[src/rtl/lab5_cpu_pkg.sv]
// Shared constants, fetch state encoding and IF/ID payload type for the lab5 16-bit CPU.
package lab5_cpu_pkg;

    localparam int unsigned ADDR_W  = 8;
    localparam int unsigned INSTR_W = 16;
    localparam int unsigned PC_STEP = 2;

    localparam logic [ADDR_W-1:0]  RESET_PC  = 8'h00;
    localparam logic [INSTR_W-1:0] HALT_WORD = 16'h0000;

    typedef enum logic {
        FETCH_RUN  = 1'b0,
        FETCH_HALT = 1'b1
    } fetch_state_e;

    typedef struct packed {
        logic [INSTR_W-1:0] instr;
        logic [ADDR_W-1:0]  pc;
        logic [ADDR_W-1:0]  pc_next;
    } ifid_t;

endpackage

[src/rtl/lab5_next_pc.sv]
// Combinational next-PC select: reset, redirect, hold or sequential step, always halfword aligned.
module lab5_next_pc
    import lab5_cpu_pkg::*;
(
    input  logic              reset,
    input  logic              redirect,
    input  logic              hold,
    input  logic [ADDR_W-1:0] pc,
    input  logic [ADDR_W-1:0] redirect_pc,
    output logic [ADDR_W-1:0] next_pc_c
);

    always_comb begin
        next_pc_c = pc;
        if (reset) begin
            next_pc_c = RESET_PC;
        end else if (redirect) begin
            next_pc_c = redirect_pc;
        end else if (!hold) begin
            next_pc_c = pc + ADDR_W'(PC_STEP);
        end
        // Instructions are halfword aligned; odd targets are truncated.
        next_pc_c[0] = 1'b0;
    end

endmodule

[src/rtl/lab5_fetch_stage.sv]
// Instruction-fetch stage: owns the PC, captures the instruction word into IF/ID,
// and handles stall, redirect-with-flush and halt on an empty memory word.
module lab5_fetch_stage
    import lab5_cpu_pkg::*;
(
    input  logic               CLK,
    input  logic               RESET,
    output logic [ADDR_W-1:0]  IMEM_ADDR,
    input  logic [INSTR_W-1:0] IMEM_Q,
    input  logic               STALL,
    input  logic               REDIRECT,
    input  logic [ADDR_W-1:0]  REDIRECT_PC,
    output logic [INSTR_W-1:0] IFID_INSTR,
    output logic [ADDR_W-1:0]  IFID_PC,
    output logic [ADDR_W-1:0]  IFID_PC_NEXT,
    output logic               IFID_VALID,
    output logic               HALTED
);

    fetch_state_e      state;
    fetch_state_e      next_state;
    logic [ADDR_W-1:0] pc;
    logic [ADDR_W-1:0] next_pc;
    logic              hold;
    ifid_t             ifid;
    ifid_t             ifid_d;
    logic              valid;
    logic              valid_d;

    lab5_next_pc u_next_pc (
        .reset       (RESET),
        .redirect    (REDIRECT),
        .hold        (hold),
        .pc          (pc),
        .redirect_pc (REDIRECT_PC),
        .next_pc_c   (next_pc)
    );

    always_ff @(posedge CLK) begin
        if (RESET) begin
            state <= FETCH_RUN;
        end else begin
            state <= next_state;
        end
    end

    // Priority below reset: redirect, halted, stall, halt-word detect, normal fetch.
    always_comb begin
        next_state = state;
        ifid_d     = ifid;
        valid_d    = valid;
        hold       = 1'b0;
        if (REDIRECT) begin
            next_state = FETCH_RUN;
            valid_d    = 1'b0;
        end else if (state == FETCH_HALT) begin
            hold    = 1'b1;
            valid_d = 1'b0;
        end else if (STALL) begin
            hold = 1'b1;
        end else if (IMEM_Q == HALT_WORD) begin
            next_state = FETCH_HALT;
            hold       = 1'b1;
            valid_d    = 1'b0;
        end else begin
            ifid_d.instr   = IMEM_Q;
            ifid_d.pc      = pc;
            ifid_d.pc_next = pc + ADDR_W'(PC_STEP);
            valid_d        = 1'b1;
        end
    end

    // The reset value comes through the next-PC select.
    always_ff @(posedge CLK) begin
        pc <= next_pc;
    end

    always_ff @(posedge CLK) begin
        if (RESET) begin
            ifid  <= '0;
            valid <= 1'b0;
        end else begin
            ifid  <= ifid_d;
            valid <= valid_d;
        end
    end

    assign IMEM_ADDR    = pc;
    assign IFID_INSTR   = ifid.instr;
    assign IFID_PC      = ifid.pc;
    assign IFID_PC_NEXT = ifid.pc_next;
    assign IFID_VALID   = valid;
    assign HALTED       = (state == FETCH_HALT);

endmodule
[config.mk]
export PLATFORM = asap7
export DESIGN_NAME = lab5_fetch_stage
export DESIGN_NICKNAME = d
export VERILOG_FILES = /design/src/rtl/lab5_cpu_pkg.sv /design/src/rtl/lab5_next_pc.sv /design/src/rtl/lab5_fetch_stage.sv
export SDC_FILE = /design/constraint.sdc
export NUM_CORES = 1
export LEC_CHECK = 0
export ABC_AREA = 0
export BUFFER_PORTS_ARGS = -buffer_cell BUFx2_ASAP7_75t_R
export CAP_MARGIN = 20
export CORE_ASPECT_RATIO = 0.5
export CORE_MARGIN = 1
export CORE_UTILIZATION = 52
export CORNER = TC
export DETAILED_ROUTE_END_ITERATION = 12
export GPL_TIMING_DRIVEN = 0
export PLACE_DENSITY = 0.77
export SYNTH_ARGS = -nofsm -noshare
export SYNTH_HDL_FRONTEND = slang
export SYNTH_HIERARCHICAL = 1
export SYNTH_MINIMUM_KEEP_SIZE = 0
export SYNTH_SLANG_ARGS = --single-unit
[constraint.sdc]
# times in ps, capacitances in fF
create_clock -name CLK -period 335 [get_ports CLK]
set_input_delay 33.5 -clock CLK [delete_from_list [all_inputs] [get_ports CLK]]
set_output_delay 33.5 -clock CLK [all_outputs]
set_load 1 [all_outputs]
# Word level (Yosys, flattened, before mapping)

Cells that the tools add are included.

Register bits: 40
Bits of input ports: 28
Output and inout port bits: 42
Logic and storage cells: 25

Add/subtract/negate cells: 1
Eq/ne operators: 1
Muxes and demuxes: 9
Bitwise operators: 4
Reduce and logical (&&, ||, !) cells: 4

Operators by type and width:

| kind                                         | number |
|---|---|
| zero test 16 bit                             | 1 |
| two-way mux 8 bit                            | 2 |
| adder 8 x 2 -> 8 bit (second input constant) | 1 |
| two-way mux 1 bit                            | 7 |
| NOT 1 bit                                    | 4 |
| AND reduction 4 bit                          | 1 |
| OR reduction 3 bit                           | 1 |
| != test 2 bit (second input constant)        | 1 |
| OR reduction 2 bit                           | 1 |

# Longest topological paths before layout

Gate-level depths: netlist of run 1.

Depth in word-level cells: 7
Gate-level depth with buffers: 9

# Hierarchy

The synthesis of run 1 kept the hierarchy.

Modules (own cells, without submodules):

| module           | instances | cells each | area each (µm²) |
|---|---|---|---|
| lab5_fetch_stage | 1         | 187        | 24.844 |
| lab5_next_pc     | 1         | 37         | 3.937 |

# Worst setup path after synthesis of run 1

Ideal clock, no wire load.

Path type: input -> register
Start: in IMEM_Q[6]
End: reg pc[5] (netlist: IMEM_ADDR[5])
Arrival time: 296.7 ps
Path slack: 20.8 ps
Stages: 9
Buffers on the path: 1
Path through: OR4x1 OR4x2 BUFx6f AND3x1 NOR2x1 INVx4 AND5x2 XOR2x2 OA21x2

Cells in the longest elaborated chain, start to end: 6

RTL lines:

| item                    | RTL line               | source |
|---|---|---|
| start: declaration      | lab5_fetch_stage.sv:9  | `input logic [INSTR_W-1:0] IMEM_Q,` |
| zero test 16 bit        | lab5_fetch_stage.sv:61 | `end else if (IMEM_Q == HALT_WORD) begin` |
| two-way mux 1 bit       | lab5_fetch_stage.sv:61 |  |
| two-way mux 1 bit       | lab5_fetch_stage.sv:59 | `end else if (STALL) begin` |
| two-way mux 1 bit       | lab5_fetch_stage.sv:56 | `end else if (state == FETCH_HALT) begin` |
| two-way mux 1 bit       | lab5_fetch_stage.sv:53 | `if (REDIRECT) begin` |
| named net hold          | lab5_fetch_stage.sv:24 | `logic hold;` |
| != test 2 bit (no line) | n/a                    |  |
| end signal: assignment  | lab5_fetch_stage.sv:75 | `pc <= next_pc;` |
| end: declaration        | lab5_fetch_stage.sv:22 | `logic [ADDR_W-1:0] pc;` |

The timed path passes the listed nets, and every way through them passes these cells.
A chain may end at the register's enable or synchronous reset.

# Final worst setup path of run 1

Ends and elaborated chain as after synthesis.

==> results of run 1 <==
## per-stage QoR
stage	power, mW	setup WS [ps]	TNS, ps	area (um2)	std cells
CTS	0.292	44.8	0	35.4	337
global placement	0.229	-13.4	-20.9	34.8	330
global route	0.300	38.8	0	35.4	337
floorplan	0.209	20.8	0	28.8	224
finish	0.291	42.6	0	35.4	337
detailed placement	0.230	-15.6	-24.3	34.8	330
## logic make-up (layout without fill, tap and decap cells)
group                     after synthesis  after routing  synth area share (%)
AOI/OAI and AO/OA                      73             73                  25.9
xor gates and xnor gates                8              8                  4.51
buffers and inverters                  64            139                  14.3
DFF                                    41             41                  41.5
other                                   1              1                 0.152
and+or+nand+nor                        37             37                  13.6
## sequential cells by signal, indices dropped and copies added (netlist names)
register / count
IFID_INSTR: 16
IFID_VALID: 1
IFID_PC: 8
IFID_PC_NEXT: 7
IMEM_ADDR: 8
HALTED: 1
## metal layers
layer | track usage [%] | vias up | share of wire [%] | wire length, um
M1 | - | 902 | - | -
M6 | 0 | 0 | 0 | 0
M2 | 19.1 | 1162 | 40 | 238
M7 | 0 | - | 0 | 0
M4 | 3.41 | 40 | 11 | 64
M3 | 16.1 | 168 | 44 | 262
M5 | 2.88 | 0 | 5.0 | 30
## synth_stat cells
master                count  area, um2
AND2x2_ASAP7_75t_R        3      0.262
AND3x1_ASAP7_75t_R        4      0.350
AND3x2_ASAP7_75t_R        1      0.102
AND4x1_ASAP7_75t_R        3      0.306
AND4x2_ASAP7_75t_R        2      0.233
AND5x1_ASAP7_75t_R        4      0.467
AND5x2_ASAP7_75t_R        1      0.292
AO21x1_ASAP7_75t_R       33       2.89
AO221x2_ASAP7_75t_R       1      0.160
AOI21x1_ASAP7_75t_R       1      0.117
BUFx2_ASAP7_75t_R         9      0.656
BUFx6f_ASAP7_75t_R        6      0.875
DFFHQNx1_ASAP7_75t_R     41       12.0
INVx1_ASAP7_75t_R        21      0.919
INVx2_ASAP7_75t_R        27       1.57
INVx4_ASAP7_75t_R         1     0.0875
NAND2x1_ASAP7_75t_R       3      0.262
NAND2x2_ASAP7_75t_R       1      0.146
NOR2x1_ASAP7_75t_R        5      0.437
NOR3x1_ASAP7_75t_R        1      0.160
OA211x2_ASAP7_75t_R      28       3.27
OA21x2_ASAP7_75t_R        9      0.919
OAI21x1_ASAP7_75t_R       1      0.117
OR3x1_ASAP7_75t_R         3      0.262
OR4x1_ASAP7_75t_R         5      0.510
OR4x2_ASAP7_75t_R         1      0.117
TIELOx1_ASAP7_75t_R       1     0.0437
XNOR2x2_ASAP7_75t_R       3      0.481
XOR2x1_ASAP7_75t_R        1      0.175
XOR2x2_ASAP7_75t_R        4      0.642
## area by class of cell
| cell class | instances | area [um2] |
|---|---|---|
| well taps | 38 | 1.11 |
| flip-flops and latches | 41 | 12.0 |
| clock buffers | 7 | 0.554 |
| inverters | 49 | 2.58 |
| plain buffers | 15 | 1.53 |
| repair buffers | 68 | 4.96 |
| tie cells | 1 | 0.0437 |
| multi-input cells | 118 | 12.7 |
| fillers | 291 | 18.3 |
## worst reg2reg max path, stage delays in order (launching register included)
cell and delay, ps:
DFFHQNx1_ASAP7_75t_R 68, AND3x1_ASAP7_75t_R 32, NOR2x1_ASAP7_75t_R 20, INVx4_ASAP7_75t_R 18, AND5x2_ASAP7_75t_R 46, AND5x1_ASAP7_75t_R 43, AO221x2_ASAP7_75t_R 23
## power breakdown
group          switching [mW]  internal, mW
sequential            0.00533         0.154
clock                  0.0440        0.0236
combinational          0.0289        0.0356
## worst paths after layout
check                                 from  slack, ps           end  cells after the start
worst max-delay path             IMEM_Q[6]         43  IMEM_ADDR[5]                     10
worst min-delay path                 STALL          4    IFID_VALID                      3
worst max register to register      HALTED         76  IMEM_ADDR[6]                      6
worst min register to register  IFID_VALID         65    IFID_VALID                      2
==> out/results.ini, run 1 <==
[die]
floorplan.io_pins = 70
rows = 19
die_width_um = 12.5
die-height_um = 7.26
initial_cell_density_of_the_core_pct = 53.6
die_area_um2 = 90.9
core_region_area_um2 = 53.7

[placement]
place.port_buffers = 68
hpwl_um = 465
place_congestion = 0.492

[setup_path]
crit_path_max_fanout = 10
worstSetupPathType = in2reg
critPathArrivalTime_ps = 333
timing.critical_path.buf_inv = 3
critical_path.endpoint_type = flop
worst_path_largest_cell_delay_ps = 63
start_kind = primary input
crit_path_top_delay_cell = OR4x2_ASAP7_75t_R
cp_top_family = simple AND/OR/NAND/NOR gates
critical_path.cell_chain = BUFx2 > OR4x1 > OR4x2 > BUFx6f > AND3x1 > NOR2x1 > INVx4 > AND5x2 > XOR2x2 > OA21x2
cp.required_ps = 376

[yosys]
synth_seq_cells = 41
synth_cell_type_count = 30
seq_area_frac_synth_pct = 41.5
synthesis.instances = 224
syn-num-nets = 252
synth_area_um2 = 28.8
syn_area_per_cell_um2 = 0.128
synthesis.yosys.warnings = 33

[clock_tree]
cts_hold_buffers = 0
worstSkewPairLatency_ps = 52
clockBufferDepth = 2
post_cts.resized_instances = 0
clk_transition_reported_paths_ps = 35
htreeDepth = 2
tritoncts_num_sinks = 41
postCtsSetupBuffers = 0
cts_root_buffer = BUFx2_ASAP7_75t_R
cts_inserted_buffers = 5
cts_tree = built

[global_routing]
gr-total-overflow = 0
grt_max_degree = 12
wire_length_of_the_first_global_routing_pass_um = 986
grtUsageTotal_pct = 8.45
number_of_global_route_vias_before_repair = 2252

[cells_and_area]
antenna_cells = 0
drive_gt1_share_pct = 57.5
fin_util_pct = 65.9
layout.nets = 327
most_common_cell_after_layout_fill_and_taps_aside = BUFx2_ASAP7_75t_R
flow.area_growth_from_synthesis_pct = 23.0
mostFrequentLayoutCells = BUFx2_ASAP7_75t_R, DFFHQNx1_ASAP7_75t_R, AO21x1_ASAP7_75t_R

[timing]
hold_ws_ps = 3.85
rsz0062_at_grt = false
final_report_hold_violation_count = 0
slew_headroom_pct = 74.2
worst_setup_skew_after_layout_ps = 4.60
final.min_clock_period_ps = 292
setup_viol_count_final = 0
finalMaxSlewViolations = 0
max_clock_freq_ghz = 3.42
final.period_utilization_pct = 87.3
worstMarginPinSlew_ps = 82.5

[power_and_ir_drop]
power.density_cell_area_nw_per_um2 = 8230
vdd.ir_drop.worst_mv = 3.86
cellLeakagePower_nw = 32.7

[run]
max-cap-violations = 0

[detailed_routing]
dr_total_vias = 2272
vias_per_cell = 6.74
dr.pass1.iters = 2
postRouteWirelength_um = 596
wire_per_inst_um = 1.77
route.antenna.remaining_nets = 0
drt_drc_violations_left = 0
dr.first_iter.drc_count = 55

[outcome]
status = finished, final reports clean

[min_path]
min-delay-path-class = in2reg

No activity file was read; power rests on OpenSTA's default activity.
==> inputs of run 2 (changes only) <==
--- a/config.mk
+++ b/config.mk
@@ -15,6 +15,7 @@
 export DETAILED_ROUTE_END_ITERATION = 12
 export GPL_TIMING_DRIVEN = 0
 export PLACE_DENSITY = 0.77
+export RECOVER_POWER = 50
 export SYNTH_ARGS = -nofsm -noshare
 export SYNTH_HDL_FRONTEND = slang
 export SYNTH_HIERARCHICAL = 1
==> out/results.ini, run 2 (synthesis gave the netlist of run 1 again) <==
[outcome]
status = finished, final reports clean

[placement]
hpwl_um = 465
place.detailed.instances = 330
placed_area_um2 = 34.8
place.port_buffers = 68
post-place-ws_ps = -15.6
place_congestion = 0.492

[cells_and_area]
drive_gt1_share_pct = 56.9
number_of_flip_flops_in_the_largest_register = 16
mostFrequentLayoutCells = BUFx2_ASAP7_75t_R, DFFHQNx1_ASAP7_75t_R, AO21x1_ASAP7_75t_R
antenna_cells = 0
layout.cells.non_filler = 337
most_common_cell_after_layout_fill_and_taps_aside = BUFx2_ASAP7_75t_R
fin_area_um2 = 35.3
fin_util_pct = 65.7
flow.area_growth_from_synthesis_pct = 22.6
layout.nets = 327

[clock_tree]
post_cts.resized_instances = 0
cts_tree = built
tritoncts_num_sinks = 41
clockBufferDepth = 2
postCtsSetupBuffers = 0
cts_root_buffer = BUFx2_ASAP7_75t_R
htreeDepth = 2
worstSkewPairLatency_ps = 53
cts_hold_buffers = 0
clk_transition_reported_paths_ps = 35
cts_inserted_buffers = 5

[min_path]
min_delay_worst_endpoint = IFID_VALID
holdCritStartpoint = STALL
hold_depth = 3
min-delay-path-class = in2reg

[setup_path]
worst_r2r_endpoint = IMEM_ADDR[6]
cp.required_ps = 376
reg2reg_setup_slack_ps = 76
critPathArrivalTime_ps = 340
r2r_cells = 6
start_kind = primary input
critical_path.endpoint_type = flop
crit_start = IMEM_Q[6]
worstSetupPathType = in2reg
regToRegStartpoint = HALTED
crit_path_max_fanout = 10

[timing]
rsz0062_at_grt = false
max_clock_freq_ghz = 3.35
final_report_hold_violation_count = 0
setup_viol_count_final = 0
slew_headroom_pct = 73.9
final.min_clock_period_ps = 299
finalMaxSlewViolations = 0
postLayoutSetupSlackWorst_ps = 36.4
worst_setup_skew_after_layout_ps = 4.65
worstMarginPinSlew_ps = 83.5
final.period_utilization_pct = 89.1

[global_routing]
wire_length_of_the_first_global_routing_pass_um = 986
gr-total-overflow = 0
grtUsageTotal_pct = 8.45
number_of_global_route_vias_before_repair = 2252
grt_max_degree = 12

[detailed_routing]
vias_per_cell = 6.85
wl_m2_um = 239
detailroute.wirelength.m4_um = 66
route.antenna.remaining_nets = 0
dr.pass1.iters = 2
wire_per_inst_um = 1.77
dr.first_iter.drc_count = 58
drt_drc_violations_left = 0
route.m3.wl_um = 262
dr_total_vias = 2309
postRouteWirelength_um = 598

[power_and_ir_drop]
pwr-share-clk_pct = 23.3
total_switching_power_uw = 78.4
vdd.ir_drop.worst_mv = 3.87
totalPowerFinal_uw = 292
switching_share_of_total_power_pct = 26.9
cellLeakagePower_nw = 32.3
seq_power_share_pct = 54.6
comb_power_share_pct = 22.1
power.density_cell_area_nw_per_um2 = 8260
p_int_uw = 213

[die]
rows = 19
die_width_um = 12.5
initial_cell_density_of_the_core_pct = 53.6
die-height_um = 7.26
die_area_um2 = 90.9
core_region_area_um2 = 53.7
floorplan.io_pins = 70

[run]
max-cap-violations = 0

[run 2: cell types whose count changed in the layout (fill, tap and decap cells not counted)]
| cell | delta |
|---|---|
| AND3x1_ASAP7_75t_R | +1 |
| AND3x2_ASAP7_75t_R | -1 |
| BUFx2_ASAP7_75t_R | +1 |
| BUFx6f_ASAP7_75t_R | -1 |
| OR4x1_ASAP7_75t_R | +1 |
| OR4x2_ASAP7_75t_R | -1 |
[run 2: critical path: stages]
cell                delay [ps]
BUFx2_ASAP7_75t_R           17
OR4x1_ASAP7_75t_R           38
OR4x1_ASAP7_75t_R           65
BUFx6f_ASAP7_75t_R          35
AND3x1_ASAP7_75t_R          21
NOR2x1_ASAP7_75t_R          21
INVx4_ASAP7_75t_R           16
AND5x2_ASAP7_75t_R          36
XOR2x2_ASAP7_75t_R          34
OA21x2_ASAP7_75t_R          20
[run 2: final cells by class]
class | instances | area (um2)
well taps | 38 | 1.11
inverters | 49 | 2.58
clock buffers | 7 | 0.554
repair buffers | 68 | 4.96
flip-flops and latches | 41 | 12.0
fillers | 291 | 18.4
plain buffers | 15 | 1.46
multi-input cells | 118 | 12.6
tie cells | 1 | 0.0437
[run 2: worst max-delay path by stage]
stage / depth (start not counted) / endpoint / slack [ps]
after global routing: 10 / IMEM_ADDR[5] / 33
after global placement: 10 / IMEM_ADDR[5] / -13
final: 10 / IMEM_ADDR[5] / 36
after detailed placement: 10 / IMEM_ADDR[5] / -16
after floorplan: 9 / IMEM_ADDR[5] / 21
after CTS: 10 / IMEM_ADDR[5] / 45
[run 2: power groups by stage]
stage               Clock, mW  Sequential [mW]  Combinational [mW]
floorplan                   0            0.165              0.0437
global placement            0            0.166              0.0637
detailed placement          0            0.166              0.0645
CTS                    0.0683            0.159              0.0647
global route           0.0726            0.160              0.0678
finish                 0.0678            0.159              0.0645
[run 2: through the flow]
stage	TNS, ps	hold slack, ps
after floorplan	0	33.2
after global placement	-20.9	65.4
after detailed placement	-24.3	65.6
after CTS	0	3.34
after global routing	0	2.79
final	0	3.53
[run 2: routing by layer]
layer / vias to the layer above / GRT usage [%] / share of wire (%)
M7: - / 0 / 0
M6: 0 / 0 / 0
M5: 0 / 2.88 / 4.8
M4: 38 / 3.41 / 11
M3: 169 / 16.1 / 44
M2: 1200 / 19.1 / 40
M1: 902 / - / -
==> inputs of run 3 (changes only) <==
--- a/config.mk
+++ b/config.mk
@@ -10,11 +10,11 @@
 export CAP_MARGIN = 20
 export CORE_ASPECT_RATIO = 0.5
 export CORE_MARGIN = 1
-export CORE_UTILIZATION = 52
+export CORE_UTILIZATION = 56
 export CORNER = TC
 export DETAILED_ROUTE_END_ITERATION = 12
 export GPL_TIMING_DRIVEN = 0
-export PLACE_DENSITY = 0.77
+export PLACE_DENSITY = 0.82
 export RECOVER_POWER = 50
 export SYNTH_ARGS = -nofsm -noshare
 export SYNTH_HDL_FRONTEND = slang
==> constraint.sdc (replaced) <==
# times in ps, capacitances in fF
create_clock -name CLK -period 360 [get_ports CLK]
set_input_delay 36 -clock CLK [delete_from_list [all_inputs] [get_ports CLK]]
set_output_delay 36 -clock CLK [all_outputs]
set_load 1 [all_outputs]
==> out/results.ini, run 3 (synthesis gave the netlist of run 1 again) <==
[cells_and_area]
n_fill_cell = 295
fin_util_pct = 72.0
layout.nets = 327
number_of_flip_flops_in_the_largest_register = 16
antenna_cells = 0
most_common_cell_after_layout_fill_and_taps_aside = BUFx2_ASAP7_75t_R
layout.cells.non_filler = 336
mostFrequentLayoutCells = BUFx2_ASAP7_75t_R, DFFHQNx1_ASAP7_75t_R, AO21x1_ASAP7_75t_R
flow.area_growth_from_synthesis_pct = 22.7
drive_gt1_share_pct = 57.0

[clock_tree]
postCtsSetupBuffers = 0
clk_transition_reported_paths_ps = 36
worstSkewPairLatency_ps = 53
cts_root_buffer = BUFx2_ASAP7_75t_R
post_cts.resized_instances = 0
htreeDepth = 2
tritoncts_num_sinks = 41
cts_inserted_buffers = 5
cts_tree = built
clockBufferDepth = 2
cts_hold_buffers = 0

[die]
die-height_um = 7.07
floorplan.io_pins = 70
core_region_area_um2 = 49.1
die_area_um2 = 85.8
die_width_um = 12.1
rows = 18
initial_cell_density_of_the_core_pct = 58.6

[placement]
place.port_buffers = 68
place.detailed.instances = 328
place_congestion = 0.498
hpwl_um = 445

[detailed_routing]
wire_per_inst_um = 1.72
dr.first_iter.drc_count = 49
dr_total_vias = 2246
drt_drc_violations_left = 0
dr.pass1.iters = 2
route.antenna.remaining_nets = 0
vias_per_cell = 6.68
postRouteWirelength_um = 577

[setup_path]
crit_path_top_delay_cell = OR4x1_ASAP7_75t_R
critical_path.cell_chain = BUFx2 > OR4x1 > OR4x1 > BUFx6f > AND3x1 > NOR2x1 > INVx4 > AND5x2 > XOR2x2 > OA21x2
critPathArrivalTime_ps = 339
start_kind = primary input
crit_path_max_fanout = 10
worst_path_largest_cell_delay_ps = 65
worstSetupPathType = in2reg
cp_common_cell = OR4x1_ASAP7_75t_R
cp.required_ps = 402
critical_path.endpoint_type = flop

[global_routing]
number_of_global_route_vias_before_repair = 2137
grtUsageTotal_pct = 8.43
wire_length_of_the_first_global_routing_pass_um = 954
grt_max_degree = 13
gr-total-overflow = 0

[timing]
setup_viol_count_final = 0
rsz0062_at_grt = false
finalMaxSlewViolations = 0
worst_setup_skew_after_layout_ps = 4.47
worstMarginPinSlew_ps = 81.1
final_report_hold_violation_count = 0
final.min_clock_period_ps = 298
final.period_utilization_pct = 82.7
max_clock_freq_ghz = 3.36
setup_tns_ps = 0
slew_headroom_pct = 74.7

[power_and_ir_drop]
power.density_cell_area_nw_per_um2 = 7780
cellLeakagePower_nw = 32.4
vdd.ir_drop.worst_mv = 3.90

[min_path]
min-delay-path-class = in2reg

[run]
max-cap-violations = 0

[outcome]
status = finished, final reports clean

[run 3: cell count changes in the layout (fill, tap and decap cells not counted)]
cell / before / now
INVx3_ASAP7_75t_R: 0 / 1
[run 3: through the flow]
stage / worst slack [ps] / power, mW / hold WS, ps / cell area [um2]
after floorplan: 43.3 / 0.194 / 35.7 / 28.8
after global placement: 9.28 / 0.213 / 65.4 / 34.8
after detailed placement: 7.50 / 0.214 / 66.4 / 34.8
after CTS: 68.4 / 0.275 / 5.17 / 35.4
after global routing: 58.3 / 0.282 / 3.63 / 35.3
final: 62.3 / 0.275 / 5.66 / 35.3
[run 3: routing by layer]
layer / global-route usage (%) / vias to the layer above / part of all wire [%] / routed length (um)
M1: - / 902 / - / -
M2: 19.7 / 1148 / 41 / 234
M3: 15.6 / 157 / 44 / 255
M4: 2.95 / 39 / 9.9 / 57
M5: 3.17 / 0 / 5.0 / 29
M6: 0 / 0 / 0 / 0
M7: 0 / - / 0 / 0
[run 3: final timing paths]
kind / end / start / cells past startpoint / slack, ps
worst min-delay path: IFID_VALID / STALL / 3 / 6
worst max-delay path: IMEM_ADDR[5] / IMEM_Q[6] / 10 / 62
worst max register to register: IMEM_ADDR[6] / HALTED / 6 / 100
worst min register to register: IFID_VALID / IFID_VALID / 2 / 65
[run 3: area by class of cell]
| type | instances | area [um2] | share of cell area (%) |
|---|---|---|---|
| multi-input combinational | 118 | 12.6 | 35.8 |
| sequential | 41 | 12.0 | 33.9 |
| timing repair buffer | 68 | 4.96 | 14.0 |
| inverter | 49 | 2.58 | 7.31 |
| buffer | 15 | 1.46 | 4.13 |
| tap | 36 | 1.05 | 2.97 |
| clock buffer | 7 | 0.554 | 1.57 |
| clock inverter | 1 | 0.0729 | 0.206 |
| tie | 1 | 0.0437 | 0.124 |
[run 3: worst max-delay path, delay by kind of cell]
kind	cells	cell delay [ps]
simple gates	5	180
xor+xnor	1	34
compound gates	1	20
buf+inv	3	66
[run 3: power breakdown]
part	switching (mW)	internal [mW]
Clock	0.0436	0.0231
Combinational	0.0265	0.0331
Sequential	0.00504	0.143
